--- src/rtl/ascensor_pkg.sv ---
// Shared definitions for the elevator dispatcher and the per-car controllers:
// command and floor codes, direction codes and the car FSM states.
package ascensor_pkg;

    // Dispatcher command meaning "no destination".
    localparam logic [2:0] DEST_NONE = 3'b100;

    localparam logic [1:0] DIR_STOP = 2'b00;
    localparam logic [1:0] DIR_UP   = 2'b01;
    localparam logic [1:0] DIR_DOWN = 2'b10;

    // Floor codes increase with height, so unsigned compare gives travel direction.
    localparam logic [1:0] PISO_M1 = 2'b00;
    localparam logic [1:0] PISO_1  = 2'b01;
    localparam logic [1:0] PISO_2  = 2'b10;
    localparam logic [1:0] PISO_3  = 2'b11;

    typedef enum logic [1:0] {
        StIdle,
        StMoving,
        StDoorOpen
    } estado_e;

    // Codes with bit 2 set (none and the reserved ones) carry no floor.
    function automatic logic es_valido(input logic [2:0] cmd);
        return !cmd[2];
    endfunction

endpackage

--- src/rtl/contador_ticks.sv ---
// Up-counter wrapping at MaxCount with synchronous clear; tc_o flags the
// enabled cycle whose edge completes a full period.
module contador_ticks #(
    parameter int unsigned MaxCount = 4
) (
    input  logic clk,
    input  logic rst_n,
    input  logic clr_i,
    input  logic en_i,
    output logic tc_o
);

    localparam int unsigned Width = (MaxCount > 1) ? $clog2(MaxCount) : 1;
    localparam logic [Width-1:0] Last = Width'(MaxCount - 1);

    logic [Width-1:0] cnt_q, cnt_d;

    // Next count: clear wins over enable, wrap to zero on the last value.
    always_comb begin
        cnt_d = cnt_q;
        if (clr_i) begin
            cnt_d = '0;
        end else if (en_i) begin
            cnt_d = (cnt_q == Last) ? '0 : cnt_q + Width'(1);
        end
    end

    // Count register.
    always_ff @(posedge clk or negedge rst_n) begin
        if (!rst_n) begin
            cnt_q <= '0;
        end else begin
            cnt_q <= cnt_d;
        end
    end

    assign tc_o = en_i && !clr_i && (cnt_q == Last);

endmodule

--- src/rtl/control_cabina_ascensor.sv ---
// Per-car elevator controller: takes the dispatcher destination code, moves the
// car one floor per TICKS_PER_FLOOR cycles, runs the door for DOOR_TICKS cycles
// and reports floor, direction and busy status.
// Optional feature: CABINA_OBSTACULO_EN makes the obstruction sensor restart
// the door timer while the door is open.
module control_cabina_ascensor
    import ascensor_pkg::*;
#(
    parameter int unsigned TICKS_PER_FLOOR = 4,
    parameter int unsigned DOOR_TICKS      = 3,
    parameter logic [1:0]  HOME_FLOOR      = 2'b01
) (
    input  logic       clk,
    input  logic       rst_n,
    input  logic [2:0] destino_asc,
    input  logic       obstaculo,
    output logic [1:0] piso_asc,
    output logic [1:0] direccion_asc,
    output logic       ocupado_asc,
    output logic       puerta_abierta,
    output logic       llegada
);

    estado_e    state_q, state_d;
    logic [2:0] dest_q;
    logic [2:0] last_acc_q, last_acc_d;
    logic [1:0] pend_q, pend_d;
    logic       pend_valid_q, pend_valid_d;
    logic [1:0] target_q, target_d;
    logic [1:0] piso_q, piso_d;
    logic [1:0] dir_q, dir_d;
    logic       ocupado_q, ocupado_d;
    logic       puerta_q, puerta_d;
    logic       llegada_q, llegada_d;

    logic       cmd_nuevo;
    logic       acepta;
    logic [1:0] piso_acc;
    logic [1:0] piso_sig;
    logic       clr_viaje, en_viaje, tc_viaje;
    logic       clr_puerta, en_puerta, tc_puerta;

    assign en_viaje  = (state_q == StMoving);
    assign clr_viaje = (state_q != StMoving);
    assign en_puerta = (state_q == StDoorOpen);
`ifdef CABINA_OBSTACULO_EN
    // An obstruction restarts the door timer for as long as it is seen.
    assign clr_puerta = (state_q != StDoorOpen) || obstaculo;
`else
    assign clr_puerta = (state_q != StDoorOpen);
    logic unused_obstaculo;
    assign unused_obstaculo = obstaculo;
`endif

    contador_ticks #(
        .MaxCount(TICKS_PER_FLOOR)
    ) u_viaje (
        .clk  (clk),
        .rst_n(rst_n),
        .clr_i(clr_viaje),
        .en_i (en_viaje),
        .tc_o (tc_viaje)
    );

    contador_ticks #(
        .MaxCount(DOOR_TICKS)
    ) u_puerta (
        .clk  (clk),
        .rst_n(rst_n),
        .clr_i(clr_puerta),
        .en_i (en_puerta),
        .tc_o (tc_puerta)
    );

    // Next-state logic: accept, travel, door timing and pending capture.
    always_comb begin
        state_d      = state_q;
        last_acc_d   = last_acc_q;
        pend_d       = pend_q;
        pend_valid_d = pend_valid_q;
        target_d     = target_q;
        piso_d       = piso_q;
        dir_d        = dir_q;
        ocupado_d    = ocupado_q;
        puerta_d     = puerta_q;
        llegada_d    = 1'b0;
        acepta       = 1'b0;
        piso_acc     = pend_q;

        cmd_nuevo = es_valido(dest_q) && (dest_q != last_acc_q);
        piso_sig  = (dir_q == DIR_UP) ? piso_q + 2'd1 : piso_q - 2'd1;

        // A command arriving while busy queues, latest one wins; in IDLE it
        // queues only when the pending one is being served this cycle.
        if (cmd_nuevo && ((state_q != StIdle) || pend_valid_q)) begin
            pend_d       = dest_q[1:0];
            pend_valid_d = 1'b1;
            last_acc_d   = dest_q;
        end

        unique case (state_q)
            StIdle: begin
                if (pend_valid_q) begin
                    acepta   = 1'b1;
                    piso_acc = pend_q;
                    if (!cmd_nuevo) begin
                        pend_valid_d = 1'b0;
                    end
                end else if (cmd_nuevo) begin
                    acepta     = 1'b1;
                    piso_acc   = dest_q[1:0];
                    last_acc_d = dest_q;
                end
                if (acepta) begin
                    target_d  = piso_acc;
                    ocupado_d = 1'b1;
                    if (piso_acc > piso_q) begin
                        state_d = StMoving;
                        dir_d   = DIR_UP;
                    end else if (piso_acc < piso_q) begin
                        state_d = StMoving;
                        dir_d   = DIR_DOWN;
                    end else begin
                        state_d  = StDoorOpen;
                        dir_d    = DIR_STOP;
                        puerta_d = 1'b1;
                    end
                end
            end
            StMoving: begin
                if (tc_viaje) begin
                    piso_d = piso_sig;
                    if (piso_sig == target_q) begin
                        state_d   = StDoorOpen;
                        dir_d     = DIR_STOP;
                        puerta_d  = 1'b1;
                        llegada_d = 1'b1;
                    end
                end
            end
            StDoorOpen: begin
                if (tc_puerta) begin
                    state_d   = StIdle;
                    puerta_d  = 1'b0;
                    ocupado_d = 1'b0;
                end
            end
            default: begin
                state_d = StIdle;
            end
        endcase
    end

    // State and output registers; the input code is registered before use.
    always_ff @(posedge clk or negedge rst_n) begin
        if (!rst_n) begin
            state_q      <= StIdle;
            dest_q       <= DEST_NONE;
            last_acc_q   <= DEST_NONE;
            pend_q       <= PISO_M1;
            pend_valid_q <= 1'b0;
            target_q     <= HOME_FLOOR;
            piso_q       <= HOME_FLOOR;
            dir_q        <= DIR_STOP;
            ocupado_q    <= 1'b0;
            puerta_q     <= 1'b0;
            llegada_q    <= 1'b0;
        end else begin
            state_q      <= state_d;
            dest_q       <= destino_asc;
            last_acc_q   <= last_acc_d;
            pend_q       <= pend_d;
            pend_valid_q <= pend_valid_d;
            target_q     <= target_d;
            piso_q       <= piso_d;
            dir_q        <= dir_d;
            ocupado_q    <= ocupado_d;
            puerta_q     <= puerta_d;
            llegada_q    <= llegada_d;
        end
    end

    assign piso_asc       = piso_q;
    assign direccion_asc  = dir_q;
    assign ocupado_asc    = ocupado_q;
    assign puerta_abierta = puerta_q;
    assign llegada        = llegada_q;

endmodule

--- config.mk ---
export PLATFORM = asap7
export DESIGN_NAME = control_cabina_ascensor
export DESIGN_NICKNAME = d
export VERILOG_FILES = /design/src/rtl/ascensor_pkg.sv /design/src/rtl/contador_ticks.sv /design/src/rtl/control_cabina_ascensor.sv
export SDC_FILE = /design/constraint.sdc
export NUM_CORES = 1
export LEC_CHECK = 0
export ABC_AREA = 1
export BUFFER_PORTS_ARGS = -buffer_cell BUFx4_ASAP7_75t_R
export CAP_MARGIN = 20
export CELL_PAD_IN_SITES_DETAIL_PLACEMENT = 1
export CELL_PAD_IN_SITES_GLOBAL_PLACEMENT = 1
export CORE_MARGIN = 1
export CORE_UTILIZATION = 25
export CORNER = TC
export DETAILED_ROUTE_END_ITERATION = 16
export HOLD_SLACK_MARGIN = 5.0
export PLACE_DENSITY = 0.58
export REMOVE_ABC_BUFFERS = 1
export SLEW_MARGIN = 20
export SYNTH_ARGS = -nofsm -noshare
export SYNTH_HDL_FRONTEND = slang
export SYNTH_SLANG_ARGS = --single-unit
--- constraint.sdc ---
# times in ps, capacitances in fF
create_clock -name clk -period 305 [get_ports clk]
set_input_delay 15.25 -clock clk [delete_from_list [all_inputs] [get_ports clk]]
set_output_delay 15.25 -clock clk [all_outputs]
set_load 1 [all_outputs]
Word-level counts from Yosys, hierarchy flattened:

Cells that the tools add are included.

* bits in registers: 24
* word-level logic and storage cells: 103
* bits in latches: 0
* bits in writable memories: 0
* memories: 0
* ROM bits: 0
* output and inout port bits: 7
* bits of input ports: 6

* order comparisons: 2
* multiply operators: 0
* multiplexer cells: 46
* equality and inequality tests: 15
* shift operators: 0
* bitwise logic cells: 0
* divide/modulo/power cells: 0
* add/subtract/negate cells: 4
* reductions and logical operators: 23

Operator list (count)
* 2-to-1 mux 2 bit: 21
* 2-to-1 mux 1 bit: 17
* != test 2 bit (second input constant): 7
* 2-to-1 mux 3 bit: 4
* nonzero test 2 bit: 5
* AND reduction 4 bit: 2
* AND reduction 7 bit: 1
* adder 2 x 1 -> 2 bit (second input constant): 3
* equality test 2 bit (second input constant): 3
* logical AND 1 bit: 6
* case mux 2 bit (3 select lines): 1
* equality test 2 x 1 -> 1 bit (second input constant): 2
* case mux 2 bit (2 select lines): 1
* AND reduction 2 bit: 2
* logical NOT 1 bit: 3
* != test 3 bit: 1
* case mux 1 bit (3 select lines): 1
* AND reduction 3 bit: 1
* nonzero test 3 bit: 1
* equality test 2 bit: 1
* greater-than comparator 2 bit: 1
* logical NOT 2 bit: 1
* < comparator 2 bit: 1
* != test 2 x 1 -> 1 bit (second input constant): 1
* other kinds (3): 3

Depth between registers and ports, before layout:

Gate-level depths: netlist of the first run.

* depth in word-level cells: 10
* depth in mapped cells: 9
* gate-level depth less buffers: 9

Modules after synthesis:

From an unflattened synthesis of the first run, not the netlist that was laid out.

* cells, all modules: 158
* area total of the unflattened synthesis: 21.549 sq um

By module, submodules not included
* control_cabina_ascensor: cells each 130, instances 1, area an instance 17.890 sq um, seq. area each 7.582 sq um
* contador_ticks at u_viaje: cells each 13, instances 1, area an instance 1.852 sq um, seq. area each 0.758 sq um
* contador_ticks at u_puerta: cells each 15, instances 1, area an instance 1.808 sq um, seq. area each 0.758 sq um

Worst setup path before layout of the first run:

OpenSTA, ideal clock, no wires.

* path type: register to register
* start: register dest_q[0]
* end: register puerta_q (netlist: puerta_abierta)
* setup slack: 11.9 ps
* arrival time: 266.1 ps
* clock period less this slack: 293.1 ps
* data required time: 278.1 ps
* path buffers: 0
* cell stages (with the launch flop): 10
* setup time: 26.9 ps
* cells stage by stage: DFFASRHQNx1 -> AND2x4 -> OAI21x1 -> OAI21x1 -> AO21x2 -> INVx3 -> NOR2x1 -> INVx2 -> OAI21x1 -> OAI21x1

* cells in the longest elaborated chain, start to end: 8
* elaborated cells on any way between the ends: 14
* those cells by class: order compare (2); eq/ne (4); mux (6); reduce/logical (2)

Ends and longest elaborated chain
* start, declared: line control_cabina_ascensor.sv:25 `logic [2:0] dest_q;`
* start signal, assigned: line control_cabina_ascensor.sv:170 `dest_q <= destino_asc;`
* != test 3 bit: line control_cabina_ascensor.sv:90 `cmd_nuevo = es_valido(dest_q) && (dest_q != last_acc_q);`
* logical AND 1 bit: line control_cabina_ascensor.sv:90
* 2-to-1 mux 2 bit: line control_cabina_ascensor.sv:109 `end else if (cmd_nuevo) begin`
* 2-to-1 mux 2 bit: line control_cabina_ascensor.sv:103 `if (pend_valid_q) begin`
* 2-to-1 mux 2 bit: line control_cabina_ascensor.sv:101 `unique case (state_q)`
* < comparator 2 bit or greater-than comparator 2 bit (tied branches): line control_cabina_ascensor.sv:120, control_cabina_ascensor.sv:117
* != test 2 bit (no line)
* AND reduction 7 bit (no line) (*)
* end signal, assigned: line control_cabina_ascensor.sv:178 `puerta_q <= puerta_d;`
* end, declared: line control_cabina_ascensor.sv:33 `logic puerta_q, puerta_d;`

Every way passes the cells marked *; elsewhere a longest branch is shown, timed or not. The select of a mux whose other input is x is not followed.
A chain may end at the register's enable or synchronous reset.

Final worst setup path of the first run:

* start: register last_acc_q[0]
* end: register dir_q[0] (netlist: direccion_asc[0])

* cells in the longest elaborated chain, start to end: 9
* elaborated cells on any way between the ends: 14
* those cells by class: order compare (1); eq/ne (2); mux (9); reduce/logical (2)

Ends and longest elaborated chain
* start, declared: line control_cabina_ascensor.sv:26 `logic [2:0] last_acc_q, last_acc_d;`
* start signal, assigned: line control_cabina_ascensor.sv:171 `last_acc_q <= last_acc_d;`
* != test 3 bit (*): line control_cabina_ascensor.sv:90
* logical AND 1 bit (*): line control_cabina_ascensor.sv:90
* 2-to-1 mux 2 bit: line control_cabina_ascensor.sv:109
* 2-to-1 mux 2 bit: line control_cabina_ascensor.sv:103
* 2-to-1 mux 2 bit: line control_cabina_ascensor.sv:101
* greater-than comparator 2 bit: line control_cabina_ascensor.sv:117 `if (piso_acc > piso_q) begin`
* 2-to-1 mux 2 bit: line control_cabina_ascensor.sv:117
* 2-to-1 mux 2 bit: line control_cabina_ascensor.sv:114 `if (acepta) begin`
* case mux 2 bit (2 select lines): line control_cabina_ascensor.sv:101
* end signal, assigned: line control_cabina_ascensor.sv:176 `dir_q <= dir_d;`
* end, declared: line control_cabina_ascensor.sv:31 `logic [1:0] dir_q, dir_d;`

Marks and branches as above.

==> results of run 1 <==
layout make-up:
class | count | area (µm²) | share of cell area, %
Inverter | 23 | 1.09 | 4.12
Timing Repair Buffer | 38 | 3.38 | 12.7
Clock buffer | 4 | 0.394 | 1.48
Tap cell | 66 | 1.92 | 7.25
Tie cell | 24 | 1.05 | 3.95
Multi-Input combinational cell | 86 | 9.61 | 36.2
Sequential cell | 24 | 9.10 | 34.3
power groups by stage:
stage	clock (µW)	combinational [µW]	sequential (µW)
after floorplan	0	215	156
after global placement	0	285	147
after detailed placement	0	284	148
after CTS	52.7	288	145
after global routing	54.7	307	147
final	51.1	289	144
metal layers:
metal  routed length [µm]  track usage (%)  up-vias
M5                      4            0.790        0
M1                      -                -      534
M4                     17             1.16        4
M6                      0                0        0
M3                    170             7.29       35
M2                    150             8.57      742
M7                      0                0        -
sequential cells by signal, indices dropped and copies added, names as in the netlist:
name and flops:
dest_q 3, direccion_asc 2, last_acc_q 3, llegada 1, ocupado_asc 1, pend_q 2
pend_valid_q 1, piso_asc 2, puerta_abierta 1, state_q 2, target_q 2, u_puerta.cnt_q 2
u_viaje.cnt_q 2
cell usage in the layout, fill, tap and decap left out, types with 6 or more instances in the layout:
cell         netlist  layout
DFFASRHQNx1       24      24
TIEHIx1            1      24
INVx1             19      19
OAI21x1           16      16
BUFx3              0      15
BUFx2              2      14
NOR2x1            13      13
NAND2x1           11      11
BUFx4              0      11
AO21x1             9       9
AOI21x1            7       7
XOR2x2             6       6
tightest hold or removal path: stages:
cell,delay [ps]
BUFx2,13
BUFx4,21
BUFx2,56
cells in the mapped netlist, drive strengths merged:
cell and count:
XOR2 6, OA21 2, AND3 5, NOR3 4, BUF 4, NAND3 1
AOI21 7, OAI22 1, AO22 1, DFFASRHQN 24, NAND2 12, AND2 2
OAI21 16, NOR2 14, XNOR2 2, INV 23, OR4 1, TIEHI 1
OR3 2, AO21 10
worst max-delay path by stage:
stage,startpoint,end,depth (start not counted)
2_1_floorplan,dest_q[0],puerta_abierta,9
3_3_place_gp,last_acc_q[0],puerta_abierta,9
3_5_place_dp,last_acc_q[0],puerta_abierta,9
4_1_cts,last_acc_q[0],direccion_asc[0],9
5_1_grt,last_acc_q[0],direccion_asc[0],9
6_report,last_acc_q[0],direccion_asc[0],9
stage by stage:
stage / cell area, µm² / worst slack (ps)
floorplan: 20.8 / 9.99
finish: 26.6 / 13.4
detailed placement: 24.9 / 5.14
global route: 26.6 / 0.0938
global placement: 24.9 / 6.54
CTS: 26.1 / 2.21
logic make-up (layout without fill, tap and decap cells):
logic type             Yosys count  count (layout)  synth area share (%)
other                            1              24                 0.216
flip-flops                      24              24                  45.0
buffers and inverters           27              65                  7.28
AND/OR/NAND/NOR                 41              41                  21.1
XOR/XNOR                         8               8                  6.42
AO/OA/AOI/OAI                   37              37                  20.0
timing repair:
item | 4_1_cts | 5_1_grt
setup buffers | 0 | 4
hold buffers | 11 | 0
endpoints found under the hold margin | 27 | 0
setup endpoints to repair | 0 | 4
==> flow_summary_export.csv, run 1 <==
group,metric,value,unit
sta,hold_viol,0,
placed_design,numPortBuffers,11,
clocking,cts.path.max_buffers,2,
floorplan,io_pins,13,
detailed_routing,wire_per_inst,1.29,µm
synth,synth_area_per_cell,0.147,µm²
critical_path,cp_slowest_cell,"DFFASRHQNx1",
critical_path,cp_cell_sequence,"XOR2x2, NOR2x1, AOI21x1, AOI21x1, OAI21x1, NAND2x2, OAI21x1, NAND2x1, OAI21x1",
clocking,clk_pin_slew,42,ps
synth,yosysUniqueCellTypes,29,
critical_path,crit_buf_inv,0,
power,p_sw,213,µW
power,comb_power_share,59.7,%
clocking,tritoncts,"built",
clocking,insertion_delay,51,ps
final_layout,final_cells,265,
global_route,grt_pass1_vias,1267,
placed_design,place_hpwl,261,µm
detailed_routing,wl,343,µm
floorplan,die_w,11.0,µm
global_route,grt_first_pass_wirelength,576,µm
sta,finalSetupViolCount,0,
final_layout,num-fill-cells,469,
critical_path,cp_top_family,"compound AO/OA/AOI/OAI gates",
critical_path,reg2reg_depth,9,
min_path,hold_class,"in2async",
sta,finalSetupTns,0,ps
critical_path,max_stage_delay,83,ps
critical_path,rr_startpoint,"last_acc_q[0]",
critical_path,crit_path_end_kind,"flop",
sta,tightest_slew,117,ps
power,finalPower,484,µW
critical_path,r2r-end,"direccion_asc[0]",
synth,yosysSeqAreaShare,45.0,%
power,vdd_drop_max,4.06,mV
critical_path,crit_fanout,4,
synth,ys_ff_latch,24,
run_status,status,"complete, no violations",
sta,worst_hold_slack,12.0,ps
final_layout,drive_above_1_share,30.7,%
floorplan,start_util,25.3,%
clocking,cts-resized-gates,0,
clocking,h-tree-depth,1,
critical_path,arrival,327,ps
synth,synth_warnings,1,
global_route,grt.overflow.total,0,
clocking,cts_buffers,3,
final_layout,antenna_cells,0,
power,p_leak,0.0171,µW
floorplan,core,79.9,µm²
clocking,clockRootBuffer,"BUFx2",
sta,fin_crit,292,ps
critical_path,cpMostUsedCell,"OAI21x1",
floorplan,die_y,11.0,µm
critical_path,crit_path_start_kind,"flop",
critical_path,path_class,"reg2reg",
power,intPower,271,µW
power,pwr_density_cell,18200,nW/µm²
detailed_routing,dr_total_vias,1315,
sta,rsz0062_at_grt,"no",
global_route,grt_usage,3.66,%
sta,final.setup_skew,5.60,ps
detailed_routing,drt-initial-drc-count,14,
power,p_sw_share,44.0,%
sta,relSlewSlack,63.3,%
synth,netlist_top_cells_area,"DFFASRHQNx1 45%, OAI21x1 9.2%, NOR2x1 5.6%",
final_layout,finalNetCount,206,
final_layout,syn2layout_area_growth,31.3,%
detailed_routing,drc,0,
critical_path,reg2reg_slack,13,ps
detailed_routing,vias_per_cell,4.96,
placed_design,gp_congestion,0.509,
placed_design,dp_cells,246,
final_layout,fin_util,33.2,%
floorplan,row_count,33,
detailed_routing,ant_nets,0,
global_route,grt_max_degree,25,
critical_path,worstPathRequired,340,ps
synth,syn_area,20.2,µm²
floorplan,design.die.area,121,µm²
power,pwr-share-clk,10.5,%
synth,post-synth-top-area-fraction,45.0,%
sta,min_period_over_period,95.6,%
synth,yosys.area.top_type,"DFFASRHQNx1",
clocking,cts.sinks,24,
power,power_frac_seq,29.7,%
synth,postSynthCellCount,138,
sta,drv_slew,0,
sta,max_clock_freq,3.43,GHz
job,drv_cap,0,
detailed_routing,firstDrtPassIters,3,
No activity file was read; power rests on OpenSTA's default activity.
==> inputs of run 2 (changes only) <==
clock period = 371 ps   (was 305 ps; I/O delays follow)
==> run 2 against run 1 <==
Net effect: sequential cell count unchanged; sequential share of layout area increased by 1.7 points; global-route usage fell by 0.13 points; via count decreased by 4.6%; setup slack better by 38 ps; sequential power down 15%; first-iteration DRC count increased by 14%.
==> flow_summary_export.csv, run 2 (synthesis results as in run 1) <==
group,metric,value,unit
global_route,grt.overflow.total,0,
sta,finalSetupTns,0,ps
placed_design,numPortBuffers,11,
critical_path,crit_path_end_kind,"flop",
global_route,grt_max_degree,25,
clocking,insertion_delay,50,ps
detailed_routing,drc,0,
detailed_routing,wire_per_inst,1.30,µm
critical_path,worstPathRequired,403,ps
clocking,clk_pin_slew,42,ps
clocking,cts_buffers,3,
detailed_routing,vias_per_cell,5.00,
sta,rsz0062_at_grt,"no",
sta,tightest_slew,111,ps
placed_design,gp_congestion,0.509,
clocking,tritoncts,"built",
floorplan,io_pins,13,
placed_design,dp_cells,236,
detailed_routing,dr_total_vias,1254,
power,vdd_drop_max,2.90,mV
global_route,grt_first_pass_wirelength,556,µm
floorplan,start_util,25.3,%
power,pwr_density_cell,15000,nW/µm²
clocking,cts.sinks,24,
final_layout,mostFrequentLayoutCells,"24 x DFFASRHQNx1, 24 x TIEHIx1, 19 x INVx1",
global_route,grt_pass1_vias,1211,
critical_path,path_class,"reg2reg",
critical_path,crit_fanout,7,
detailed_routing,ant_nets,0,
floorplan,row_count,33,
run_status,status,"complete, no violations",
final_layout,antenna_cells,0,
placed_design,place_hpwl,255,µm
detailed_routing,wl,326,µm
clocking,clockRootBuffer,"BUFx2",
detailed_routing,firstDrtPassIters,2,
final_layout,final-seq-area,9.10,µm²
sta,final.setup_skew,4.51,ps
final_layout,fin_util,31.6,%
clocking,h-tree-depth,1,
final_layout,multi_input_area,9.61,µm²
clocking,cts.path.max_buffers,2,
clocking,cts_hold_buf,11,
global_route,grt_usage,3.53,%
sta,fin_crit,320,ps
final_layout,finalNetCount,192,
floorplan,die_y,11.0,µm
sta,max_clock_freq,3.13,GHz
detailed_routing,drt-initial-drc-count,16,
final_layout,final_cells,251,
final_layout,largestRegisters,"dest_q: 3 flops, last_acc_q: 3 flops",
critical_path,crit_path_start_kind,"flop",
clocking,cts_setup_buffers,0,
sta,drv_slew,0,
power,p_leak,0.0153,µW
floorplan,die_w,11.0,µm
critical_path,arrival,351,ps
floorplan,design.die.area,121,µm²
floorplan,core,79.9,µm²
sta,hold_viol,0,
final_layout,syn2layout_area_growth,24.9,%
min_path,hold_class,"in2async",
sta,relSlewSlack,65.3,%
final_layout,num-fill-cells,466,
clocking,cts-resized-gates,0,
final_layout,drive_above_1_share,25.4,%
sta,finalSetupViolCount,0,
sta,min_period_over_period,86.1,%
job,drv_cap,0,
run 2: changes by cell type in the layout (fill, tap and decap cells not counted):
| cell | delta |
|---|---|
| BUFx3 | -13 |
| BUFx6f | -1 |
run 2: area by class of cell:
type                       count  area share (%)
clock buffer                   4            1.56
inverter                      23            4.33
multi-input combinational     86            38.0
sequential                    24            36.0
tap                           66            7.62
tie                           24            4.15
timing repair buffer          24            8.31
run 2: worst paths after layout:
kind / slack (ps) / cells after the start / endpoint / startpoint
min reg2reg: 56 / 1 / puerta_abierta / puerta_abierta
max: 51 / 9 / puerta_abierta / dest_q[0]
min: 14 / 3 / last_acc_q[0] / rst_n
max reg2reg: 51 / 9 / puerta_abierta / dest_q[0]
min in group clk: 20 / 4 / dest_q[2] / destino_asc[2]
max in group asynchronous: 299 / 3 / piso_asc[0] / rst_n
run 2: critical path: stages, from the launching register on:
cell         delay (ps)
DFFASRHQNx1          89
AND2x4               33
OAI21x1              13
OAI21x1              32
AO21x2               49
INVx3                18
NOR2x1               20
INVx2                15
OAI21x1              18
OAI21x1              11
run 2: per-layer routing:
layer / share of wire, % / global-route usage (%) / vias up / wire length [µm]
M1: - / - / 506 / -
M2: 45 / 8.15 / 716 / 148
M3: 49 / 7.14 / 26 / 159
M4: 4.0 / 1.19 / 6 / 13
M5: 1.2 / 0.687 / 0 / 4
M6: 0 / 0 / 0 / 0
M7: 0 / 0 / - / 0
run 2: per-stage QoR:
step	power [µW]	instance area [µm²]	hold WS (ps)	setup slack, ps
after floorplan	305	20.8	-8.12	76.0
after global placement	342	24.1	31.0	53.1
after detailed placement	342	24.1	31.1	52.8
after CTS	385	25.3	15.7	49.2
after global routing	399	25.3	16.3	35.5
final	380	25.3	13.7	51.4
run 2: where the power goes:
| part | internal [µW] | switching (µW) |
|---|---|---|
| clock network | 17.4 | 23.8 |
| logic | 92.9 | 123 |
| registers | 98.3 | 24.3 |
| total | 209 | 171 |
==> inputs of run 3 (changes only) <==
ABC_AREA = unset   (was 1)
PLACE_DENSITY = 0.57   (was 0.58)
REMOVE_ABC_BUFFERS = unset   (was 1)
clock period = 360 ps   (was 371 ps; I/O delays follow)
==> run 3 against run 2 <==
Net effect: largest cell class is now sequential cells; largest power group unchanged; worst hold slack got worse by 0.26 ps; cell count decreased by 8.8%; non-clock buffer count unchanged.
==> flow_summary_export.csv, run 3 <==
group,metric,value,unit
run_status,status,"complete, no violations",
synth,syn_area,18.4,µm²
detailed_routing,dr_total_vias,1221,
synth,synth_comb_area_leader,"simple AND/OR/NAND/NOR gates",
placed_design,place_hpwl,247,µm
synth,yosysSeqAreaShare,49.4,%
clocking,cts.path.max_buffers,2,
clocking,cts.sinks,24,
clocking,clk_pin_slew,41,ps
synth,synth_commonest_cells,"24 x DFFASRHQNx1, 16 x INVx1, 8 x AO21x1",
placed_design,numPortBuffers,11,
sta,rsz0062_at_grt,"no",
critical_path,crit_fanout,6,
critical_path,crit_path_end_kind,"flop",
critical_path,arrival,338,ps
power,vdd_drop_max,2.55,mV
floorplan,start_util,25.8,%
synth,synth-xor-area-share,7.36,%
synth,yosysUniqueCellTypes,33,
global_route,grt_usage,3.90,%
detailed_routing,drc,0,
global_route,grt.overflow.total,0,
final_layout,syn2layout_area_growth,26.9,%
sta,fin_crit,302,ps
sta,drv_slew,0,
global_route,grt_max_degree,25,
synth,synth_area_per_cell,0.156,µm²
sta,min_period_over_period,83.8,%
clocking,cts_buffers,3,
synth,synth_fa_ha_area_share,2.14,%
critical_path,path_class,"reg2reg",
clocking,cts-resized-gates,0,
placed_design,dp_cells,214,
synth,postSynthCellCount,118,
power,pwr_density_cell,15400,nW/µm²
critical_path,worstPathRequired,397,ps
clocking,insertion_delay,51,ps
synth,netlist_top_cells_area,"DFFASRHQNx1 49%, AO21x1 3.8%, INVx1 3.8%",
min_path,hold_class,"in2async",
global_route,grt_pass1_vias,1234,
final_layout,largestRegisters,"dest_q: 3 flops, last_acc_q: 3 flops",
floorplan,row_count,31,
synth,ys.flop_type,"DFFASRHQNx1",
sta,max_clock_freq,3.32,GHz
floorplan,die_y,10.6,µm
placed_design,gp_congestion,0.509,
floorplan,core,71.4,µm²
synth,synth-compound-area-share,16.2,%
floorplan,io_pins,13,
detailed_routing,wl,329,µm
floorplan,die_w,10.6,µm
detailed_routing,firstDrtPassIters,2,
final_layout,drive_above_1_share,34.1,%
sta,finalSetupTns,0,ps
power,p_leak,0.0145,µW
sta,tightest_slew,115,ps
detailed_routing,vias_per_cell,5.33,
synth,yosys.area.top_type,"DFFASRHQNx1",
final_layout,fin_util,32.7,%
synth,synth_warnings,1,
synth,ys_async_sr_fraction,100,%
synth,synth.most_common_cell,"DFFASRHQNx1",
final_layout,mostFrequentLayoutCells,"24 x DFFASRHQNx1, 24 x TIEHIx1, 16 x INVx1",
global_route,grt_first_pass_wirelength,564,µm
detailed_routing,wire_per_inst,1.44,µm
final_layout,final_cells,229,
clocking,clockRootBuffer,"BUFx2",
job,drv_cap,0,
sta,final.setup_skew,5.14,ps
sta,hold_viol,0,
final_layout,num-fill-cells,419,
detailed_routing,drt-initial-drc-count,29,
synth,synthSimpleGateAreaFrac,18.3,%
sta,relSlewSlack,64.1,%
final_layout,finalNetCount,174,
detailed_routing,ant_nets,0,
clocking,tritoncts,"built",
floorplan,design.die.area,112,µm²
synth,post-synth-top-area-fraction,49.4,%
clocking,h-tree-depth,1,
critical_path,crit_path_start_kind,"flop",
sta,finalSetupViolCount,0,
synth,ys_ff_latch,24,
final_layout,antenna_cells,0,
==> run 3: routing by layer <==
metal | routed length, µm | GRT usage [%]
M3 | 158 | 7.68
M5 | 11 | 1.29
M4 | 19 | 1.17
M7 | 0 | 0
M6 | 0 | 0
M2 | 140 | 8.84
==> run 3: final timing paths <==
check,startpoint,end,slack (ps),depth (start not counted)
max,dest_q[1],puerta_abierta,58,6
min,rst_n,last_acc_q[0],13,3
max reg2reg,dest_q[1],puerta_abierta,58,6
max in group asynchronous,rst_n,piso_asc[0],285,3
min in group clk,destino_asc[2],dest_q[2],18,4
min reg2reg,pend_q[1],pend_q[1],56,1
==> run 3: power breakdown <==
part           switching, µW  internal [µW]  total [µW]
Sequential              28.0            105         133
Clock                   25.0           18.0        42.9
Combinational           87.5           97.6         185
Total                    140            220         361
==> run 3: worst max-delay path: stages, from the launching register on <==
cell	delay (ps)
DFFASRHQNx1	84
XOR2x1	42
OR3x2	44
NAND2x2	20
AO21x2	37
AND4x1	35
AO211x2	25
==> run 3: metrics by stage <==
step | hold slack (ps) | total power [µW] | setup WS, ps | cell area, µm²
global placement | 30.5 | 317 | 67.7 | 22.2
finish | 13.4 | 361 | 58.5 | 23.4
detailed placement | 30.7 | 319 | 63.6 | 22.2
global route | 15.7 | 376 | 53.5 | 23.4
CTS | 15.9 | 364 | 58.7 | 23.4
floorplan | -8.67 | 286 | 79.4 | 19.4
==> run 3: final cells by class <==
cell class                 instances  area (µm²)  area share, %
clock buffer                       4       0.394           1.68
sequential                        24        9.10           38.9
inverter                          18       0.816           3.49
tap                               62        1.81           7.74
timing repair buffer              24        2.10           8.98
tie                               24        1.05           4.49
multi-input combinational         73        8.11           34.7
==> run 3: cells by family (layout without fill, tap and decap cells) <==
| logic type | after synthesis | in the layout |
|---|---|---|
| flops | 24 | 24 |
| fa+ha+maj | 3 | 3 |
| simple gates | 35 | 35 |
| buf+inv | 20 | 46 |
| compound gates | 27 | 27 |
| xor+xnor | 8 | 8 |
| other cells | 1 | 24 |
==> run 3: repair_timing <==
action,CTS,global route
setup buffers,0,0
endpoints found under the hold margin,27,0
hold buffers,11,0
